## src/rtl/braille_number_serializer.sv

```systemverilog
// braille_number_serializer: streams a packed BCD number as a number-sign cell plus MSD-first Braille digit cells
module braille_number_serializer #(
  parameter int DIGITS = 4,
  parameter bit SUPPRESS_LZ = 1
) (
  input  logic                  clk,
  input  logic                  rst,
  input  logic                  start,
  input  logic [4*DIGITS-1:0]   bcd_in,
  input  logic                  out_ready,
  output logic                  cell_valid,
  output logic [5:0]            cell_out,
  output logic                  cell_last,
  output logic                  busy,
  output logic                  done,
  output logic                  err
);
  localparam int IW = DIGITS > 1 ? $clog2(DIGITS) : 1;
  localparam logic [5:0] SIGN_CELL = 6'b111010;
  localparam logic [5:0] ENC [16] = '{
    6'b001110, 6'b000001, 6'b000101, 6'b000011, 6'b001011,
    6'b001001, 6'b000111, 6'b001111, 6'b001101, 6'b000110,
    6'b000000, 6'b000000, 6'b000000, 6'b000000, 6'b000000, 6'b000000
  };
  typedef enum logic [1:0] {IDLE, SIGN, DIGIT, DONE} state_t;
  state_t state, state_d;
  logic [4*DIGITS-1:0] data, data_d;
  logic [IW-1:0] idx, idx_d;
  logic errf, errf_d, err_d;
  logic [3:0] cur, nib_d;
  function automatic logic [IW-1:0] first_idx(input logic [4*DIGITS-1:0] b);
    first_idx = SUPPRESS_LZ ? '0 : IW'(DIGITS - 1);
    if (SUPPRESS_LZ)
      for (int i = 0; i < DIGITS; i++)
        if (b[4*i +: 4] != 4'd0) first_idx = IW'(i);
  endfunction
  assign cur = data[4*idx +: 4];
  assign nib_d = data_d[4*idx_d +: 4];
  always_comb begin
    state_d = state;
    data_d = data;
    idx_d = idx;
    errf_d = errf;
    err_d = err;
    case (state)
      IDLE, DONE: begin
        state_d = start ? SIGN : IDLE;
        if (start) begin
          data_d = bcd_in;
          idx_d = first_idx(bcd_in);
          errf_d = 1'b0;
          err_d = 1'b0;
        end
      end
      SIGN: state_d = out_ready ? DIGIT : SIGN;
      DIGIT: if (out_ready) begin
        errf_d = errf | (cur > 4'd9);
        state_d = idx == '0 ? DONE : DIGIT;
        idx_d = idx == '0 ? idx : idx - IW'(1);
        err_d = idx == '0 ? errf_d : err;
      end
      default: state_d = IDLE;
    endcase
  end
  always_ff @(posedge clk) begin
    if (rst) begin
      state <= IDLE;
      data <= '0;
      idx <= '0;
      errf <= 1'b0;
      err <= 1'b0;
      cell_valid <= 1'b0;
      cell_out <= '0;
      cell_last <= 1'b0;
      busy <= 1'b0;
      done <= 1'b0;
    end else begin
      state <= state_d;
      data <= data_d;
      idx <= idx_d;
      errf <= errf_d;
      err <= err_d;
      cell_valid <= state_d == SIGN || state_d == DIGIT;
      busy <= state_d == SIGN || state_d == DIGIT;
      cell_out <= state_d == SIGN ? SIGN_CELL : state_d == DIGIT ? ENC[nib_d] : 6'd0;
      cell_last <= state_d == DIGIT && idx_d == '0;
      done <= state_d == DONE;
    end
  end
endmodule

```

## config.mk

```make
export PLATFORM = ihp-sg13g2
export DESIGN_NAME = braille_number_serializer
export DESIGN_NICKNAME = d
export VERILOG_FILES = /design/src/rtl/braille_number_serializer.sv
export SDC_FILE = /design/constraint.sdc
export NUM_CORES = 1
export LEC_CHECK = 0
export ABC_AREA = 1
export BUFFER_PORTS_ARGS = -buffer_cell sg13g2_buf_2
export CAP_MARGIN = 20
export CELL_PAD_IN_SITES_DETAIL_PLACEMENT = 1
export CELL_PAD_IN_SITES_GLOBAL_PLACEMENT = 2
export CORE_ASPECT_RATIO = 1.25
export CORE_MARGIN = 20
export CORE_UTILIZATION = 25
export DETAILED_ROUTE_END_ITERATION = 10
export GPL_TIMING_DRIVEN = 0
export PLACE_DENSITY_LB_ADDON = 0.15
export SETUP_SLACK_MARGIN = 0.2
export SKIP_LAST_GASP = 1
export SYNTH_ARGS = -nofsm -noshare
export SYNTH_HDL_FRONTEND = slang
export SYNTH_SLANG_ARGS = --single-unit
```

## constraint.sdc

```tcl
create_clock -name clk -period 1.8 [get_ports clk]
set_input_delay 0.09 -clock clk [delete_from_list [all_inputs] [get_ports clk]]
set_output_delay 0.09 -clock clk [all_outputs]
set_load 0.03 [all_outputs]
```

==> summary.md, run 1 <==
| Metric | Value |
|---|---|
| Result of the run | finished, final reports clean |
| CP endpoint kind | flop |
| Worst Clk Skew | 0.005899 ns |
| Detailed-routing iteration count for the pre-antenna-repair pass | 6 |
| Fraction of final layout cells with drive strength greater than 1 | 0.2351 |
| Port bufs | 30 |
| Max-slew violation total from the final report | 0 |
| Layout area overhead | 33.11% |
| CTS tree | done |
| Via count of the first global-routing pass | 1,825 |
| Critical R2R Launch | state[1] |
| Post-synthesis cell area | 3288 um^2 |
| Source of the worst hold timing path | bcd_in[2] |
| Die extent in y | 168.2 um |
| Hold Path Sink | data[2] |
| Drt drc | 0 |
| Critical path data arrival time | 1.69 ns |
| Number of endpoints failing setup at the final stage | 0 |
| Path type of the worst setup path | reg -> reg |
| Reg2Reg Capture Point | data[6] |
| Congestion Overflow GR | 0 |
| Count of standard-cell rows | 33 |
| Accumulated negative setup slack | 0 ns |
| Slew of the pin with the lowest slew margin | 0.2503 ns |
| Most common library cell in the layout ignoring fill and taps | nand2_1 |
| Number of cells traversed by the worst register-to-register path | 15 |
| Top-level I/O count | 31 |
| Maximum number of pins on one net before global-route repair | 9 |
| DP HPWL | 6.283 mm |
| Syn_area_per_cell | 13.47 um^2 |
| Unrepaired setup endpoints after global routing | yes |
| Number of DRC violations after detailed-routing iteration 0 | 50 |
| Min cycle time layout | 1.576 ns |
| Routed wire length | 8.309 mm |
| Number of max-fanout violations in the final report | 0 |
| Clock latency on the worst-skew pair | 0.23 ns |
| Total leakage power | 507.1 nW |
| Initial core utilization | 0.2578 |
| Max H-tree Level | 3 |
| Initial antenna violation count | 0 |
| Root Buffer Master | buf_4 |
| Maximum root-to-sink buffer count | 2 |
| Area leader, netlist | dfrbpq_1 |
| Most frequent cells in the layout | nand2_1, buf_1, buf_2 |
| Worst slew margin | 0.9002 |
| Class of the worst hold path | in -> reg |
| Total routing usage reported by global routing | 0.04951 |
| Number of failing hold endpoints at the final stage | 0 |
| Metal4 wire length | 60 um |
| Average wire length per cell after detail routing | 23.54 um |
| Max capacitance violation total | 0 |
| Max Freq | 634.3 MHz |
| DR vias | 1,750 |
| Top-area cell type share of the netlist area | 0.4470 |
| Total clock buffers created by CTS | 9 |
| Floorplan die area | 23,980 um^2 |
| Synth area leaders | dfrbpq_1, nand2_1, nand3_1, nor2_1, o21ai_1 |
| Instance count along the most critical hold path | 3 |
| Design Power | 1.788 mW |
| Kind of launch point of the worst setup path | flop |
| DR WL Metal3 | 3.314 mm |
| Required time reported for the critical path endpoint | 1.92 ns |
| Cell count after synthesis | 244 |
| Net total in the final layout | 373 |
| Maximum vdd ir drop | 7.564 mV |
| Metal2 wire length | 4.934 mm |
| Part of the cycle the worst path needs | 0.8758 |
| Number of warnings issued by yosys | 1 |
| Antenna-violating nets left | 0 |
| Tap Count | 0 |
| Biggest fanout along the worst timing path | 8 |
| Post-synthesis register bit count | 30 |
| First-pass GRT wire length | 12.36 mm |
| Number of inserted diodes | 0 |
| Clk pin slew, worst setup/hold paths | 0.04 ns |
| Number of distinct library cells after synthesis | 25 |
| CORE AREA | 12,750 um^2 |
| Vias/cell | 4.958 |
| Share of synthesized area occupied by flip-flops and latches | 0.4470 |
| CTS Sinks | 30 |
| Final RePlAce weighted congestion | 0.4767 |
| Minimum setup slack among reg-to-reg paths | 0.22 ns |
| Final design utilization | 0.3432 |
| Die extent in x | 142.6 um |
| Power per cell area | 408.6 nW/um^2 |
-- repair_timing --
action,CTS,global route
setup buffers,18,10
pin swaps,6,8
hold buffers,1,0
setup endpoints to repair,14,5
hold endpoints to repair,1,0
gates cloned,0,0
gates resized for setup,20,10
-- cells by family (layout without fill, tap and decap cells) --
family                 after synthesis  count (layout)  synth area share
buffers and inverters               39             119           0.09713
AO/OA/AOI/OAI                       31              31           0.08720
AND/OR/NAND/NOR                    142             142            0.3620
XOR/XNOR                             1               1          0.004415
other                                1              30          0.002208
flip-flops                          30              30            0.4470
-- metal layers --
| layer | vias to the layer above | global-route usage | part of all wire |
|---|---|---|---|
| Metal5 | - | 0 | 0 |
| Metal1 | 983 | - | - |
| Metal3 | 12 | 0.07081 | 0.40 |
| Metal2 | 755 | 0.1341 | 0.59 |
| Metal4 | 0 | 0 | 0.0072 |
-- area by class of cell --
cell class,instances,area [um^2]
plain buffers,9,145.2
clock buffers,9,130.6
clock inverters,2,10.89
fillers,994,8377
inverters,30,183.3
multi-input cells,174,1511
flip-flops and latches,30,1473
tie cells,30,217.7
repair buffers,69,704.0
-- cell usage after synthesis (all sizes together) --
| master | instances |
|---|---|
| dfrbpq | 30 |
| nor3 | 6 |
| buf | 9 |
| and2 | 2 |
| nand2b | 11 |
| nor2b | 2 |
| nand3b | 1 |
| xor2 | 1 |
| a21oi | 15 |
| inv | 30 |
| o21ai | 16 |
| tiehi | 1 |
| nand3 | 30 |
| nor2 | 31 |
| nand2 | 59 |
-- worst max-delay path by stage --
stage,end,cells past startpoint,startpoint,slack (ns)
after floorplan,cell_out[2],13,state[1],0.48
after global placement,cell_out[1],13,state[1],0.17
after detailed placement,cell_out[1],16,state[1],-0.38
after CTS,cell_out[1],16,state[1],0.18
after global routing,cell_out[2],16,state[1],0.07
final,data[6],15,state[1],0.22
-- metrics by stage --
step                      cells  cell area [um^2]  hold WS (ns)  setup WS (ns)
after floorplan             273              3498        0.1545         0.4847
after global placement      303              3770        0.2448         0.1699
after detailed placement    313              3843        0.2460        -0.3824
after CTS                   343              4266       0.06168         0.1778
after global routing        353              4376       0.04778        0.07278
final                       353              4376       0.06515         0.2236
-- state kept, by name (all words and copies together), names as in the netlist --
signal     count
busy           1
cell_last      1
cell_out       5
data          16
done           1
err            1
errf           1
idx            2
state          2
-- critical path: stages, from the launching register on --
cell,delay [ns]
dfrbpq_2,0.20
inv_4,0.03
a21oi_2,0.09
buf_8,0.10
nand2_2,0.07
buf_4,0.11
buf_4,0.11
o21ai_1,0.14
buf_1,0.11
buf_1,0.08
buf_1,0.08
buf_1,0.08
buf_1,0.07
buf_1,0.07
buf_1,0.06
and2_1,0.07
-- power by group --
| group | total (mW) | switching [mW] | internal, mW |
|---|---|---|---|
| registers | 0.982 | 0.0146 | 0.968 |
| logic | 0.443 | 0.254 | 0.189 |
| clock network | 0.362 | 0.176 | 0.186 |
| total | 1.79 | 0.445 | 1.34 |
No activity file was read; power rests on OpenSTA's default activity.
==> run 2: changes to the inputs <==
--- a/config.mk
+++ b/config.mk
@@ -9,6 +9,6 @@
 export BUFFER_PORTS_ARGS = -buffer_cell sg13g2_buf_2
 export CAP_MARGIN = 20
-export CELL_PAD_IN_SITES_DETAIL_PLACEMENT = 1
-export CELL_PAD_IN_SITES_GLOBAL_PLACEMENT = 2
+export CELL_PAD_IN_SITES_DETAIL_PLACEMENT = 0
+export CELL_PAD_IN_SITES_GLOBAL_PLACEMENT = 1
 export CORE_ASPECT_RATIO = 1.25
 export CORE_MARGIN = 20
==> constraint.sdc (replaced) <==
create_clock -name clk -period 1.8 [get_ports clk]
set_input_delay 0.54 -clock clk [delete_from_list [all_inputs] [get_ports clk]]
set_output_delay 0.54 -clock clk [all_outputs]
set_load 0.03 [all_outputs]
==> run 2 against run 1 <==
Effect of this change:
- utilization increased by 2.4 points
- power increased by 2.1%
- clock skew fell by 0.0012 ns
- clock power about the same
- non-clock buffer count up 9
- largest cell class unchanged
- maximum frequency is 4.0% lower
- die area did not move
- global-route usage shrank 0.12 points
- cell count rose by 2.5%
==> summary.md, run 2 (synthesis results as in run 1) <==
| Metric | Value |
|---|---|
| DP HPWL | 5.950 mm (-5.3%) |
| Most frequent cells in the layout | buf_1, nand2_1, nand3_1, dfrbpq_1, tiehi |
| Critical R2R Launch | state[1] |
| Vias/cell | 4.972 (+0.30%) |
| Max-slew violation total from the final report | 0 (unchanged) |
| Most common library cell in the layout ignoring fill and taps | buf_1 |
| Minimum setup slack in the final design | 0.1586 ns (-0.06499 ns) |
| Flip-flop count of the largest register after layout | 16 (unchanged) |
| Setup WS pre-CTS | -0.4849 ns (-0.1025 ns) |
| Non-filler instance count after layout | 362 (+2.5%) |
| Kind of launch point of the worst setup path | primary input |
| Final RePlAce weighted congestion | 0.4766 (about the same) |
| Clk pin slew, worst setup/hold paths | 0.04 ns (about the same) |
| Path type of the worst setup path | in -> reg |
| Critical path data arrival time | 1.75 ns (+0.06 ns) |
| Reg2Reg Capture Point | cell_out[2] |
| Port bufs | 30 (unchanged) |
| Required time reported for the critical path endpoint | 1.90 ns (-0.02 ns) |
| Detailed-routing iteration count for the pre-antenna-repair pass | 4 (-2) |
| Average wire length per cell after detail routing | 22.03 um (-6.4%) |
| Placed cell area | 3854 um^2 (+0.28%) |
| Min cycle time layout | 1.641 ns (+0.06499 ns) |
| Hold Path Sink | err |
| Drt drc | 0 (unchanged) |
| CTS Sinks | 30 (unchanged) |
| Die extent in y | 168.2 um (unchanged) |
| Max capacitance violation total | 0 (unchanged) |
| Tap Count | 0 (unchanged) |
| Top-level I/O count | 31 (unchanged) |
| Most flops, register | data |
| Antenna-violating nets left | 0 (unchanged) |
| Minimum setup slack among reg-to-reg paths | 0.27 ns (+0.05 ns) |
| Total leakage power | 525.3 nW (+3.6%) |
| Fraction of final layout cells with drive strength greater than 1 | 0.2514 (+0.01625) |
| Via count of the first global-routing pass | 1,876 (+2.8%) |
| CP endpoint kind | flop |
| Maximum root-to-sink buffer count | 2 (unchanged) |
| Initial antenna violation count | 0 (unchanged) |
| Number of inserted diodes | 0 (unchanged) |
| Number of failing hold endpoints at the final stage | 0 (unchanged) |
| CORE AREA | 12,750 um^2 (unchanged) |
| Count of standard-cell rows | 33 (unchanged) |
| Worst slew margin | 0.9038 (+0.003612) |
| Die extent in x | 142.6 um (unchanged) |
| Congestion Overflow GR | 0 (unchanged) |
| Final instance area | 4687 um^2 (+7.1%) |
| Routed wire length | 7.974 mm (-4.0%) |
| DR vias | 1,800 (+2.9%) |
| CTS tree | done |
| Net total in the final layout | 382 (+2.4%) |
| Maximum vdd ir drop | 4.262 mV (-44%) |
| Layout area overhead | 42.55% |
| Number of max-fanout violations in the final report | 0 (unchanged) |
| Instance count along the most critical hold path | 2 (-1) |
| Power per cell area | 389.5 nW/um^2 (-4.7%) |
| Class of the worst hold path | reg -> reg |
| Result of the run | finished, final reports clean |
| Initial core utilization | 0.2578 (unchanged) |
| Accumulated negative setup slack | 0 ns (unchanged) |
| Number of endpoints failing setup at the final stage | 0 (unchanged) |
| Max Freq | 609.2 MHz (-4.0%) |
| Total routing usage reported by global routing | 0.04833 (-0.001183) |
| Floorplan die area | 23,980 um^2 (unchanged) |
| Number of DRC violations after detailed-routing iteration 0 | 60 (+20%) |
| Final design utilization | 0.3675 (+0.02433) |
| Total clock buffers created by CTS | 9 (unchanged) |
| Hold Worst Slack | 0.3072 ns (+0.2421 ns) |
| Worst Clk Skew | 0.004748 ns (-0.001151 ns) |
| Source of the worst hold timing path | err |
| Root Buffer Master | buf_4 |
| Slew of the pin with the lowest slew margin | 0.2412 ns (-0.009057 ns) |
| Largest regs | data: 16 flops, cell_out: 5 flops |
| Number of placed instances with taps included | 313 (unchanged) |
| Number of cells traversed by the worst register-to-register path | 17 (+2) |
| Unrepaired setup endpoints after global routing | yes |
| Max H-tree Level | 3 (unchanged) |
| Number of buffers inserted by hold repair at cts | 0 (-1) |
| Clock latency on the worst-skew pair | 0.23 ns (about the same) |
| First-pass GRT wire length | 12.24 mm (-0.99%) |
| Design Power | 1.825 mW (+2.1%) |
| Biggest fanout along the worst timing path | 8 (unchanged) |
| Maximum number of pins on one net before global-route repair | 9 (unchanged) |
| Part of the cycle the worst path needs | 0.9119 (+0.03610) |
==> run 2: cell count changes in the layout (fill, tap and decap cells not counted), moves of 4 or more <==
cell / change
buf_1: +11
buf_2: -8
nand2_1: -8
nand2_2: +8
buf_8: +5
buf_16: +4
nor2_1: -4
nor2_2: +4
==> run 2: how the worst max path moves through the flow <==
| stage | start | end | slack, ns | cells after the start |
|---|---|---|---|---|
| 2_1_floorplan | start | cell_out[2] | 0.17 | 13 |
| 3_3_place_gp | start | cell_out[2] | -0.20 | 14 |
| 3_5_place_dp | start | cell_out[2] | -0.48 | 17 |
| 4_1_cts | bcd_in[13] | cell_out[2] | 0.19 | 18 |
| 5_1_grt | start | cell_out[2] | 0.06 | 15 |
| 6_report | bcd_in[7] | cell_out[2] | 0.16 | 17 |
==> run 2: per-layer routing <==
layer	share of wire	wire, um	up-vias	track usage
Metal1	-	-	1010	-
Metal2	0.57	4537	758	0.1289
Metal3	0.40	3229	32	0.07066
Metal4	0.026	207	0	0
Metal5	0	0	-	0
==> run 2: power by group <==
group	total, mW	internal, mW	switching (mW)
registers	0.981	0.967	0.0144
clock network	0.364	0.186	0.177
logic	0.481	0.224	0.257
==> run 2: what timing repair did <==
| action | in CTS | in global routing |
|---|---|---|
| endpoints found under the hold margin | 0 | 0 |
| setup endpoints to repair | 10 | 6 |
| setup buffers | 25 | 13 |
| resized for setup | 44 | 9 |
| pin swaps | 23 | 11 |
==> run 2: layout make-up <==
type	instances	area (um^2)
Buffer	9	145.2
Clock buffer	9	130.6
Clock inverter	2	10.89
Fill cell	870	8067
Inverter	30	208.7
Multi-Input combinational cell	174	1539
Sequential cell	30	1470
Tie cell	30	217.7
Timing Repair Buffer	78	965.3
==> run 2: worst max-delay path, cell delays in order <==
cell	delay, ns
buf_2	0.07
nor2_1	0.07
nand2_1	0.08
nand2_2	0.05
nand2_2	0.05
nand2_2	0.05
buf_8	0.08
nand2_2	0.07
buf_8	0.10
buf_16	0.07
nand2_2	0.03
nand3_1	0.12
nand2_2	0.08
nand2_2	0.08
o21ai_1	0.10
nor2b_1	0.05
nor2_1	0.05
==> run 3: changes to the inputs <==
Settings changed: CTS_BUF_LIST from default to sg13g2_buf_4, CTS_CLUSTER_DIAMETER from default to 80, RECOVER_POWER from default to 100.
==> run 3 against run 2 <==
Effect of this change:
- utilization is 0.24 points lower
- setup slack worse by 0.0065 ns
- maximum frequency fell by 0.39%
- die area unchanged
- critical path depth unchanged
- count of clock-buffer cells in the layout is the same
- via count unchanged
- hold slack worse by 0.0017 ns
==> summary.md, run 3 (synthesis results as in run 1) <==
| Metric | Value |
|---|---|
| Critical-path top delay cell | nand3_1 |
| Vias/cell | 4.972 (unchanged) |
| Non-filler instance count after layout | 362 (unchanged) |
| Port bufs | 30 (unchanged) |
| Number of failing hold endpoints at the final stage | 0 (unchanged) |
| Most flops, register | data |
| Max-slew violation total from the final report | 0 (unchanged) |
| Min cycle time layout | 1.648 ns (+0.006503 ns) |
| Total clock buffers created by CTS | 9 (unchanged) |
| Critical path buffers and inverters | 4 (unchanged) |
| Number of inserted diodes | 0 (unchanged) |
| Top-level I/O count | 31 (unchanged) |
| Metal4 wire length | 108 um (-48%) |
| Minimum setup slack in the final design | 0.1521 ns (-0.006503 ns) |
| Source of the worst hold timing path | err |
| Minimum setup slack among reg-to-reg paths | 0.22 ns (-0.05 ns) |
| Result of the run | finished, final reports clean |
| CORE AREA | 12,750 um^2 (unchanged) |
| Critical R2R Launch | state[1] |
| Die extent in y | 168.2 um (unchanged) |
| Initial antenna violation count | 0 (unchanged) |
| Most common library cell in the layout ignoring fill and taps | buf_1 |
| Reg2Reg Capture Point | cell_out[2] |
| Max Freq | 606.8 MHz (-0.39%) |
| Drt drc | 0 (unchanged) |
| Path type of the worst setup path | in -> reg |
| Via count of the first global-routing pass | 1,876 (unchanged) |
| Part of the cycle the worst path needs | 0.9155 (+0.003613) |
| Maximum number of pins on one net before global-route repair | 9 (unchanged) |
| Flip-flop count of the largest register after layout | 16 (unchanged) |
| Most used cell, CP | nand2_2 |
| CTS Sinks | 30 (unchanged) |
| First-pass GRT wire length | 12.24 mm (unchanged) |
| Instance count along the most critical hold path | 2 (unchanged) |
| Most frequent cells in the layout | buf_1, nand2_1, nand3_1, dfrbpq_1, tiehi |
| CTS tree | done |
| Worst Clk Skew | 0.004921 ns (+0.0001733 ns) |
| Worst slew margin | 0.9028 (-0.0009740) |
| Floorplan die area | 23,980 um^2 (unchanged) |
| Fraction of final layout cells with drive strength greater than 1 | 0.2099 (-0.04144) |
| Initial core utilization | 0.2578 (unchanged) |
| Final design utilization | 0.3651 (-0.002419) |
| Final RePlAce weighted congestion | 0.4766 (unchanged) |
| Crit path largest cell delay | 0.12 ns (about the same) |
| Maximum root-to-sink buffer count | 2 (unchanged) |
| Metal2 wire length | 4.630 mm (+2.0%) |
| Required time reported for the critical path endpoint | 1.90 ns (about the same) |
| Die extent in x | 142.6 um (unchanged) |
| Slew of the pin with the lowest slew margin | 0.2436 ns (+0.002442 ns) |
| Number of endpoints failing setup at the final stage | 0 (unchanged) |
| Layout area overhead | 41.61% |
| Biggest fanout along the worst timing path | 8 (unchanged) |
| Number of placed instances with taps included | 313 (unchanged) |
| Clock latency on the worst-skew pair | 0.23 ns (about the same) |
| Routed wire length | 7.957 mm (-0.21%) |
| Ordered cell list for the critical path | buf_2 > nor2_1 > nand2_1 > nand2_2 > nand2_2 > nand2_2 > buf_8 > nand2_2 > buf_8 > buf_16 > nand2_2 > nand3_1 > nand2_2 > nand2_2 > o21ai_1 > nor2b_1 > nor2_1 |
| Root Buffer Master | buf_4 |
| Setup WS pre-CTS | -0.4849 ns (unchanged) |
| DR WL Metal3 | 3.217 mm (-0.37%) |
| Max capacitance violation total | 0 (unchanged) |
| Kind of launch point of the worst setup path | primary input |
| Count of standard-cell rows | 33 (unchanged) |
| Number of max-fanout violations in the final report | 0 (unchanged) |
| Hold Path Sink | err |
| DR vias | 1,800 (unchanged) |
| Detailed-routing iteration count for the pre-antenna-repair pass | 4 (unchanged) |
| Maximum vdd ir drop | 6.317 mV (+48%) |
| Antenna-violating nets left | 0 (unchanged) |
| Max H-tree Level | 3 (unchanged) |
| Congestion Overflow GR | 0 (unchanged) |
| Largest regs | data: 16 flops, cell_out: 5 flops |
| Number of cells traversed by the worst register-to-register path | 15 (-2) |
| Critical path data arrival time | 1.75 ns (about the same) |
| Class of the worst hold path | reg -> reg |
| Net total in the final layout | 382 (unchanged) |
| CP endpoint kind | flop |
| Clk pin slew, worst setup/hold paths | 0.04 ns (about the same) |
| Average wire length per cell after detail routing | 21.98 um (-0.21%) |
| Number of DRC violations after detailed-routing iteration 0 | 57 (-5.0%) |
| Power per cell area | 390.9 nW/um^2 (+0.37%) |
| Tap Count | 0 (unchanged) |
| Total leakage power | 524.9 nW (about the same) |
| Total routing usage reported by global routing | 0.04833 (unchanged) |
| Dominant delay contributor by cell family on the critical path | simple AND/OR/NAND/NOR gates |
| DP HPWL | 5.950 mm (unchanged) |
| Unrepaired setup endpoints after global routing | yes |
| Number of buffers inserted by hold repair at cts | 0 (unchanged) |
-- run 3: worst max-delay path by stage --
stage / from / endpoint / slack, ns / depth (start not counted)
5_1_grt: state[0] / cell_out[1] / 0.04 / 13
6_report: bcd_in[7] / cell_out[2] / 0.15 / 17
3_5_place_dp: start / cell_out[2] / -0.48 / 17
3_3_place_gp: start / cell_out[2] / -0.20 / 14
4_1_cts: bcd_in[13] / cell_out[2] / 0.19 / 18
2_1_floorplan: start / cell_out[2] / 0.17 / 13
-- run 3: metrics by stage --
| stage | hold WS [ns] | area [um^2] | setup TNS, ns | power [mW] |
|---|---|---|---|---|
| floorplan | 0.2794 | 3509 | 0 | 1.246 |
| global placement | 0.2960 | 3781 | -0.7262 | 1.348 |
| detailed placement | 0.2964 | 3854 | -2.915 | 1.356 |
| CTS | 0.3087 | 4507 | 0 | 1.818 |
| global route | 0.3125 | 4656 | 0 | 1.920 |
| finish | 0.3055 | 4656 | 0 | 1.820 |
-- run 3: layer usage --
layer	global-route usage	vias to the layer above	part of all wire
Metal1	-	1008	-
Metal4	0	0	0.014
Metal3	0.07066	25	0.40
Metal5	0	-	0
Metal2	0.1289	767	0.58
-- run 3: report_power, final --
group | total (mW) | switching [mW] | internal [mW]
sequential | 0.981 | 0.0140 | 0.967
clock | 0.363 | 0.177 | 0.186
combinational | 0.476 | 0.257 | 0.219
total | 1.82 | 0.448 | 1.37
-- run 3: timing repair --
action                                  CTS  global route
endpoints found under the setup margin   10             6
setup buffers                            25            13
pin swaps                                23            11
gates resized for setup                  44             9
-- run 3: cell type report --
| type | instances | area, um^2 |
|---|---|---|
| clock buffers | 9 | 130.6 |
| repair buffers | 78 | 943.5 |
| multi-input cells | 174 | 1531 |
| fillers | 877 | 8098 |
| tie cells | 30 | 217.7 |
| plain buffers | 9 | 143.3 |
| clock inverters | 2 | 10.89 |
| inverters | 30 | 208.7 |
| flip-flops and latches | 30 | 1470 |
-- run 3: worst reg2reg max path: cells and delay by family (launching register included) --
kind / cells / stage delay [ns]
DFF: 1 / 0.21
AOI/OAI and AO/OA: 2 / 0.16
buffers and inverters: 4 / 0.38
and+or+nand+nor: 9 / 0.72
